==> src/rtl/sha3_block_padder.sv <==
// -----------------------------------------------------------------------------
// sha3_block_padder
//
// Purpose:
//   Collects a message delivered as 64-bit little-endian words and applies
//   pad10*1 padding with the SHA3 domain byte. It assembles 1088-bit rate
//   blocks and hands each one to the absorb stage over a valid/ready
//   handshake. The final block of a message is flagged with block_last.
//   A message that ends exactly on a block boundary produces one extra
//   padding-only block.
//
// Configuration macro:
//   KECCAK_LEGACY_PAD_EN - when defined, the domain byte is 0x01 (original
//                          Keccak padding). Otherwise it is 0x06 (FIPS 202).
//
// Ports:
//   clk          in   1     system clock, rising edge
//   reset        in   1     asynchronous active-high reset
//   in_data      in   64    message word, byte i at bits [8i+7:8i]
//   in_valid     in   1     in_data/in_last/in_bytes valid
//   in_last      in   1     final word of the message
//   in_bytes     in   4     valid bytes in final word (0..8, >8 means 8)
//   in_ready     out  1     word accepted this cycle when in_valid
//   block        out  1088  rate block, word k at bits [64k+63:64k]
//   block_valid  out  1     block complete and stable
//   block_last   out  1     block is the final padded block
//   block_ready  in   1     absorb stage takes the block this cycle
// -----------------------------------------------------------------------------
module sha3_block_padder #(
    parameter int RATE_WORDS = 17
) (
    input  logic                      clk,
    input  logic                      reset,
    input  logic [63:0]               in_data,
    input  logic                      in_valid,
    input  logic                      in_last,
    input  logic [3:0]                in_bytes,
    output logic                      in_ready,
    output logic [64*RATE_WORDS-1:0]  block,
    output logic                      block_valid,
    output logic                      block_last,
    input  logic                      block_ready
);

    localparam int CNT_W = $clog2(RATE_WORDS);
    // Byte-position width: word index plus 3 bits for the byte, plus one
    // bit of headroom so that "one past the end of the block" is representable.
    localparam int P_W   = CNT_W + 4;

    localparam logic [CNT_W-1:0] LAST_CNT   = CNT_W'(RATE_WORDS - 1);
    localparam logic [P_W-1:0]   RATE_BYTES = P_W'(8 * RATE_WORDS);

`ifdef KECCAK_LEGACY_PAD_EN
    localparam logic [7:0] DOM_BYTE = 8'h01;
`else
    localparam logic [7:0] DOM_BYTE = 8'h06;
`endif

    // The closing pad bit always lands in the top byte of the last word.
    localparam logic [63:0] END_WORD = 64'h8000_0000_0000_0000;

    typedef enum logic [1:0] {
        ST_FILL     = 2'd0,
        ST_HOLD     = 2'd1,
        ST_PAD_ONLY = 2'd2
    } state_t;

    state_t             r_state;
    state_t             w_state_next;
    logic [CNT_W-1:0]   r_word_cnt;
    logic               r_pad_pending;
    logic               r_block_last;

    logic               w_accept;
    logic               w_handoff;
    logic               w_load_pad;
    logic               w_clear;

    logic [3:0]         w_nbytes;
    logic [63:0]        w_masked;
    logic [P_W-1:0]     w_p;
    logic [CNT_W:0]     w_p_word;
    logic [2:0]         w_p_byte;
    logic               w_pad_now;
    logic               w_pad_defer;
    logic [63:0]        w_dom_word;
    logic               w_block_done;

    // ------------------------------------------------------------------
    // FSM: state register
    // ------------------------------------------------------------------
    always_ff @(posedge clk or posedge reset) begin
        if (reset) begin
            r_state <= ST_FILL;
        end else begin
            r_state <= w_state_next;
        end
    end

    // ------------------------------------------------------------------
    // FSM: next state and control strobes
    // ------------------------------------------------------------------
    always_comb begin
        w_state_next = r_state;
        w_accept     = 1'b0;
        w_handoff    = 1'b0;
        w_load_pad   = 1'b0;
        case (r_state)
            ST_FILL: begin
                w_accept = in_valid;
                if (in_valid && w_block_done) begin
                    w_state_next = ST_HOLD;
                end
            end
            ST_HOLD: begin
                if (block_ready) begin
                    w_handoff = 1'b1;
                    if (r_pad_pending) begin
                        w_load_pad   = 1'b1;
                        w_state_next = ST_PAD_ONLY;
                    end else begin
                        w_state_next = ST_FILL;
                    end
                end
            end
            ST_PAD_ONLY: begin
                if (block_ready) begin
                    w_handoff    = 1'b1;
                    w_state_next = ST_FILL;
                end
            end
            default: begin
                w_state_next = ST_FILL;
            end
        endcase
    end

    // Every handoff clears the buffer, except the one that reloads it with
    // the padding-only block.
    assign w_clear = w_handoff && !w_load_pad;

    assign in_ready    = (r_state == ST_FILL);
    assign block_valid = (r_state != ST_FILL);
    assign block_last  = r_block_last;

    // ------------------------------------------------------------------
    // Incoming word: byte masking and pad position
    // ------------------------------------------------------------------
    assign w_nbytes     = (in_bytes > 4'd8) ? 4'd8 : in_bytes;
    assign w_block_done = in_last || (r_word_cnt == LAST_CNT);

    genvar gi;
    generate
        for (gi = 0; gi < 8; gi++) begin : g_mask
            // Non-final words pass through untouched; the final word keeps
            // only its first w_nbytes bytes.
            assign w_masked[8*gi +: 8] = (!in_last || (4'(gi) < w_nbytes)) ?
                                         in_data[8*gi +: 8] : 8'h00;
        end
    endgenerate

    // p = byte index of the first pad byte within the block
    assign w_p         = {1'b0, r_word_cnt, 3'b000} + {{(P_W-4){1'b0}}, w_nbytes};
    assign w_p_word    = w_p[P_W-1:3];
    assign w_p_byte    = w_p[2:0];
    assign w_pad_now   = in_last && (w_p <  RATE_BYTES);
    assign w_pad_defer = in_last && (w_p == RATE_BYTES);
    assign w_dom_word  = {56'd0, DOM_BYTE} << {w_p_byte, 3'b000};

    // ------------------------------------------------------------------
    // Block buffer, one register per rate word
    // ------------------------------------------------------------------
    generate
        for (gi = 0; gi < RATE_WORDS; gi++) begin : g_word
            localparam logic [63:0] PAD_ONLY_WORD =
                ((gi == 0) ? {56'd0, DOM_BYTE} : 64'd0) ^
                ((gi == RATE_WORDS - 1) ? END_WORD : 64'd0);

            logic [63:0] r_word;
            logic [63:0] w_word_next;

            // The domain byte may fall in the word being written or, when the
            // final word is full, in the following (still zero) word. The
            // closing 0x80 XORs into the top word so that both pad bits
            // merge into 0x86 when they share a byte.
            always_comb begin
                w_word_next = r_word;
                if (r_word_cnt == CNT_W'(gi)) begin
                    w_word_next = w_masked;
                end
                if (w_pad_now) begin
                    if (w_p_word == (CNT_W+1)'(gi)) begin
                        w_word_next = w_word_next ^ w_dom_word;
                    end
                    if (gi == RATE_WORDS - 1) begin
                        w_word_next = w_word_next ^ END_WORD;
                    end
                end
            end

            always_ff @(posedge clk or posedge reset) begin
                if (reset) begin
                    r_word <= 64'd0;
                end else if (w_clear) begin
                    r_word <= 64'd0;
                end else if (w_load_pad) begin
                    r_word <= PAD_ONLY_WORD;
                end else if (w_accept) begin
                    r_word <= w_word_next;
                end
            end

            assign block[64*gi +: 64] = r_word;
        end
    endgenerate

    // ------------------------------------------------------------------
    // Word counter, pending pad and last-block flag
    // ------------------------------------------------------------------
    always_ff @(posedge clk or posedge reset) begin
        if (reset) begin
            r_word_cnt    <= '0;
            r_pad_pending <= 1'b0;
            r_block_last  <= 1'b0;
        end else begin
            if (w_accept) begin
                if (w_block_done) begin
                    r_word_cnt <= '0;
                end else begin
                    r_word_cnt <= r_word_cnt + 1'b1;
                end
                if (in_last) begin
                    r_block_last  <= w_pad_now;
                    r_pad_pending <= w_pad_defer;
                end else if (r_word_cnt == LAST_CNT) begin
                    r_block_last  <= 1'b0;
                end
            end
            if (w_load_pad) begin
                r_block_last <= 1'b1;
            end else if (w_handoff) begin
                r_block_last  <= 1'b0;
                r_pad_pending <= 1'b0;
            end
        end
    end

endmodule

==> config.mk <==
export PLATFORM = asap7
export DESIGN_NAME = sha3_block_padder
export DESIGN_NICKNAME = d
export VERILOG_FILES = /design/src/rtl/sha3_block_padder.sv
export SDC_FILE = /design/constraint.sdc
export NUM_CORES = 2
export LEC_CHECK = 0
export BUFFER_PORTS_ARGS = -buffer_cell BUFx2_ASAP7_75t_R
export CAP_MARGIN = 5
export CORE_AREA = 1 1 38.8 39
export CORNER = BC
export CTS_BUF_LIST = BUFx8_ASAP7_75t_R
export CTS_CLUSTER_SIZE = 16
export DETAILED_ROUTE_END_ITERATION = 10
export DIE_AREA = 0 0 39.8 40
export GPL_TIMING_DRIVEN = 0
export PLACE_DENSITY = 0.77
export SYNTH_ARGS = -nofsm -noshare
export SYNTH_HDL_FRONTEND = slang
export SYNTH_SLANG_ARGS = --single-unit
==> constraint.sdc <==
# times in ps, capacitances in fF
create_clock -name clk -period 3370 [get_ports clk]
set_input_delay 842.5 -clock clk [delete_from_list [all_inputs] [get_ports clk]]
set_output_delay 842.5 -clock clk [all_outputs]
set_load 5 [all_outputs]
# ---- Word-level counts from Yosys, hierarchy flattened
# Index checks and enable logic that the tools add are counted.
dict set report word_totals {
  reg_bits 1097
  latch_bits 0
  ram_bits 0
  rom_bits 0
  in_bits 73
  output_inout_bits 1091
  elab_cells 248
  memories 0
}
dict set report classes {
  add_sub_neg 2
  multipliers 0
  div 0
  n_lt_le_gt_ge 10
  eq_ne 38
  shifts 1
  muxes 133
  bitwise_logic 18
  n_reduce_logical 25
}
# cell n
set op_table {}
lappend op_table {{2-to-1 mux 64 bit} 103}
lappend op_table {{XOR 64 bit} 17}
lappend op_table {{2-to-1 mux 8 bit} 8}
lappend op_table {{left shift 3 x 6 -> 64 bit, first input constant} 1}
lappend op_table {{== test 6 x 4 -> 1 bit, second input constant} 8}
lappend op_table {{== test 5 x 4 -> 1 bit, second input constant} 8}
lappend op_table {{== test 6 x 3 -> 1 bit, second input constant} 4}
lappend op_table {{== test 5 x 3 -> 1 bit, second input constant} 4}
lappend op_table {{less-than comparator 3 x 4 -> 1 bit, first input constant} 4}
lappend op_table {{2-to-1 mux 1 bit} 15}
lappend op_table {{== test 6 x 2 -> 1 bit, second input constant} 2}
lappend op_table {{== test 5 x 2 -> 1 bit, second input constant} 2}
lappend op_table {{adder 8 x 4 -> 9 bit} 1}
lappend op_table {{== test 9 x 8 -> 1 bit, second input constant} 1}
lappend op_table {{logical OR 1 bit} 9}
lappend op_table {{less-than comparator 9 x 8 -> 1 bit, second input constant} 1}
lappend op_table {{less-than comparator 1 x 4 -> 1 bit, first input constant} 2}
lappend op_table {{less-than comparator 2 x 4 -> 1 bit, first input constant} 2}
lappend op_table {{2-to-1 mux 2 bit} 4}
lappend op_table {{== test 6 x 1 -> 1 bit, second input constant} 1}
lappend op_table {{== test 6 x 5 -> 1 bit, second input constant} 1}
lappend op_table {{zero test 6 bit} 1}
lappend op_table {{one-hot mux 2 bit (3 select lines)} 1}
lappend op_table {{nonzero test 3 bit} 2}
lappend op_table {{20 further kinds} 25}

# ---- Depth between registers and ports, before layout
dict set report logic_depth {
  word_depth 14
  depth_mapped 9
  depth_no_buf 6
}

# ---- Least setup slack after synthesis
# No wires, ideal clock.
dict set report synth_timing {
  path_type {input -> register}
  start {input port in_last}
  end {register g_word[11].r_word[1]}
  setup_time_ps 14.7
  arrival_ps 995.9
  t_required_ps 3355.3
  path_slack_ps 2359.3
  cell_stages 9
  path_buffers 3
  cell_sequence {BUFx6f > INVx4 > OR5x1 > BUFx3 > NAND2x2 > BUFx4f > AO21x1 > XNOR2x2 > AO21x1}
}
dict set report synth_between {
  elab_chain_cells 10
  word_cells_on_any_way 11
  cone_classes {mux: 7; bitwise: 1; reduce/logical: 3}
}
# element line_no
set synth_lines {}
lappend synth_lines {{start: declaration} 36} ;# input logic in_last,
lappend synth_lines {{zero test 1 bit} 157} ;# assign w_masked[8*gi +: 8] = (!in_last || (4'(gi) < w_nbytes)) ?
lappend synth_lines {{logical OR 1 bit} 157}
lappend synth_lines {{2-to-1 mux 8 bit} 157}
lappend synth_lines {{2-to-1 mux 64 bit} 188} ;# if (r_word_cnt == CNT_W'(gi)) begin
lappend synth_lines {{XOR 64 bit} 193} ;# w_word_next = w_word_next ^ w_dom_word;
lappend synth_lines {{2-to-1 mux 64 bit} 192} ;# if (w_p_word == (CNT_W+1)'(gi)) begin
lappend synth_lines {{2-to-1 mux 64 bit *} 191} ;# if (w_pad_now) begin
lappend synth_lines {{2-to-1 mux 64 bit *} 208} ;# end else if (w_accept) begin
lappend synth_lines {{2-to-1 mux 64 bit *} 206} ;# end else if (w_load_pad) begin
lappend synth_lines {{2-to-1 mux 64 bit *} 204} ;# end else if (w_clear) begin
lappend synth_lines {{end signal: assignment} 209} ;# r_word <= w_word_next;
lappend synth_lines {{end: declaration} 179} ;# logic [63:0] r_word;
# Every way passes the cells marked *; elsewhere a longest branch is shown, timed or not. The select of a mux whose other input is x is not followed.
# A chain may end at the register's enable or synchronous reset.

# ---- Final worst setup path
dict set report layout_timing {
  start {register r_state[1]}
  end {output port block_valid}
}
dict set report layout_between {
  elab_chain_cells 1
}
# element line_no
set layout_lines {}
lappend layout_lines {{start: declaration} 68} ;# state_t r_state;
lappend layout_lines {{start signal: assignment} 96} ;# r_state <= w_state_next;
lappend layout_lines {{nonzero test 2 bit} 143} ;# assign block_valid = (r_state != ST_FILL);
lappend layout_lines {{end: declaration} 40} ;# output logic block_valid,
# Every way passes these cells.

==> key figures <==
STA
  – Hold Vio Cnt, Final: 0
  – Rel. slew slack: 50.26%
  – Final Cycle Share: 30.79%
  – Final Slew Violations: 0
  – Final setup vio count: 0
  – RSZ-0062 raised after global routing: no
  – Worst-Margin Slew: 159.2 ps
  – Fmax: 963.7 MHz
  – Layout Skew: 7.571 ps
  – Tmin final: 1038 ps
  – Worst Slack Setup Final: 2332 ps
  – Post-route setup TNS: 0 ps

Detailed routing
  – Vias: 64290
  – Routed vias/inst: 8.554
  – DRT Pass-1 Iters: 4
  – DR WL/cell: 3.974 µm
  – DR iter-0 viols: 2189
  – DRC: 0
  – Routed WL: 29870 µm
  – Post-route ant nets: 0

Clock network
  – CTS sink cnt: 1097
  – Worst-Skew Late Latency: 85 ps
  – Postcts setup bufs: 0
  – Root Driver: BUFx8
  – Cts-stage hold buffer count: 0
  – Clock Path Buffers: 3
  – Cts bufs inserted: 121
  – H-tree level count: 3
  – Post-CTS resize count: 0
  – CTS tree: built
  – Clk slew on worst S/H paths: 13 ps

Pwr
  – Sw Ratio: 43.41%
  – P_leak: 425.3 nW
  – Share of power burned in registers: 31.8%
  – Combinational group share of total power: 43.4%
  – Cell-internal power: 0.0009010 W
  – Pwr dens: 1739 nW/µm²
  – Max IR drop VDD: 0.9420 mV
  – Total design power: 0.001593 W
  – Sw Pwr: 0.0006914 W
  – Clock Power Share: 24.8%

Critical path
  – Worst setup EP type: output pin
  – Worst setup path class: flop to output pin
  – Slowest CP cell: DFFASRHQNx1
  – Critical Path RT: 2528 ps
  – Reg2reg setup slack: 3083 ps
  – R2R depth: 7
  – Critical R2R Capture: g_word[8].r_word[0]
  – CP peak stage delay: 56 ps
  – Crit path DAT: 195 ps
  – Critical Path Sink: block_valid
  – Cell family with most CP delay: flip-flops
  – Worst-path cell chain: AND2x4 -> INVx1 -> BUFx2
  – R2R Path Start: r_word_cnt[1]
  – Critical path startpoint: r_state[1]
  – Crit. path cell count: 3
  – Worst Path Buf+Inv: 2
  – Critical Path Source Type: flop
  – Critical path fanouts, max: 5

Synth
  – Most instantiated cells after synthesis: INVx1 (1121), DFFASRHQNx1 (1097), AO32x1 (553), OAI22x1 (317), BUFx2 (254)
  – Yosys warns: 1
  – Leading area contributor after synthesis: DFFASRHQNx1
  – Main area contributors after synthesis: DFFASRHQNx1 (57%), AO32x1 (8.8%), INVx1 (6.7%)
  – Post-synthesis async set-or-reset flop share: 100.0%
  – Netlist Area Pre-Place: 735.7 µm²
  – Library cells used by synthesis: 49
  – Seq cells post-synth: 1097
  – Seq/Total Area, Yosys: 56.53%
  – Main synth FF type: DFFASRHQNx1
  – Area share of the largest cell type after synthesis: 56.53%
  – Mean Syn Cell Area: 0.1573 µm²
  – Syn Inst Count: 4678
  – Count leader, synth: INVx1

Final layout
  – # nets final: 7146
  – Final-layout fill cell count: 7275
  – Share of layout cells above drive strength 1: 29.76%
  – Area grow syn2layout: 24.50%
  – Util after Layout: 64.19%
  – Antenna diode count: 0

Job
  – Max Cap Violations: 0

Floorplan
  – Die width: 39.80 µm
  – CORE AREA: 1427 µm²
  – Row count: 140
  – Initial core utilization: 51.56%
  – Die height: 40 µm
  – I/O pin cnt: 1164
  – Die area: 1592 µm²

Placement
  – Routability Congestion: 0.6736
  – DP Worst Slack: 2264 ps
  – DP HPWL: 23750 µm
  – # port buffers: 1156

GRT
  – Largest net degree at the start of global routing: 64
  – Global-route wire length before repair: 39640 µm
  – Vias in the first global route: 52490
  – Aggregate global-route resource usage: 21.57%
  – Gr ovfl total: 0

Worst hold path
  – Hold WC Path Type: flop to flop

Run status
  – Status: completed
-- layer usage --
metal | share of wire, % | routed length (µm) | global-route usage (%) | vias up
M1 | - | - | - | 19680
M2 | 25 | 7489 | 44.02 | 34580
M3 | 45 | 13390 | 40.55 | 8683
M4 | 25 | 7460 | 17.04 | 1242
M5 | 4.6 | 1375 | 5.947 | 91
M6 | 0.44 | 132 | 0.4765 | 14
M7 | 0.047 | 14 | 0.08627 | -
-- kinds of logic (layout without fill, tap and decap cells) --
kind of cell              count (synthesis)  in the layout  share of synthesized area (%)
buffers and inverters                  1545           2936                          11.47
AOI/OAI and AO/OA                      1374           1374                          23.01
DFF                                    1097           1097                          56.53
and+or+nand+nor                         627            627                          8.239
xor gates and xnor gates                 34             34                         0.7511
other                                     1           1097                       0.005946
-- power by group through the flow --
stage               sequential, W  combinational [W]  clock (W)
finish                   0.000507           0.000691   0.000394
global placement         0.000531           0.000671          0
detailed placement       0.000514           0.000678          0
global route             0.000510           0.000704   0.000405
floorplan                0.000522           0.000470          0
CTS                      0.000507           0.000680   0.000389
-- cell type report --
| class | count | area, µm² | share of cell area, % |
|---|---|---|---|
| plain buffers | 413 | 34.64 | 3.782 |
| clock buffers | 150 | 26.24 | 2.865 |
| clock inverters | 65 | 5.103 | 0.5572 |
| inverters | 1132 | 49.73 | 5.430 |
| multi-input cells | 2035 | 235.4 | 25.70 |
| flip-flops and latches | 1097 | 415.9 | 45.40 |
| well taps | 351 | 10.24 | 1.118 |
| tie cells | 1097 | 47.98 | 5.239 |
| repair buffers | 1176 | 90.69 | 9.901 |
-- flip-flops by register name (all words and copies together), names as in the netlist --
| register | cells |
|---|---|
| g_word.r_word | 1088 |
| r_word_cnt | 5 |
| r_state | 2 |
| block_last | 1 |
| r_pad_pending | 1 |
-- metrics by stage --
step	std cells	hold slack [ps]	cell area [µm²]
after detailed placement	7301	38.25	884.6
final	7516	38.75	915.9
after global placement	7281	38.19	878.1
after floorplan	5774	36.88	783.6
after CTS	7516	38.50	915.9
after global routing	7516	39.46	915.9
-- worst register-to-register path, stage delays in order, from the launching register on --
cell and delay, ps:
DFFASRHQNx1 64, BUFx6f 29, BUFx6f 18, AND3x1 31
AO21x1 35, BUFx3 34, BUFx4f 33, OAI22x1 25
-- worst min-delay path by stage --
stage,depth (start not counted),end,start
6_report,1,g_word[14].r_word[18],g_word[14].r_word[18]
5_1_grt,1,g_word[14].r_word[18],g_word[14].r_word[18]
4_1_cts,1,g_word[14].r_word[18],g_word[14].r_word[18]
3_3_place_gp,1,g_word[14].r_word[18],g_word[14].r_word[18]
3_5_place_dp,1,g_word[14].r_word[18],g_word[14].r_word[18]
2_1_floorplan,1,g_word[14].r_word[17],g_word[14].r_word[17]
-- cells in the final DEF, fill, tap and decap left out, drive strengths merged --
cell	instances
AND2	130
AND3	194
AND4	24
AND5	11
AO21	253
AO211	2
AO221	36
AO32	553
AOI21	5
AOI211	29
AOI22	5
AOI221	47
BUF	1739
CKINVDC	6
DFFASRHQN	1097
INV	1191
NAND2	122
NAND3	4
NOR2	59
NOR3	1
OA21	33
OA211	63
OA31	1
OAI21	30
OAI22	317
OR2	24
OR3	43
OR4	12
OR5	3
TIEHI	1097
XNOR2	29
XOR2	5
No activity file was read; power rests on OpenSTA's default activity.
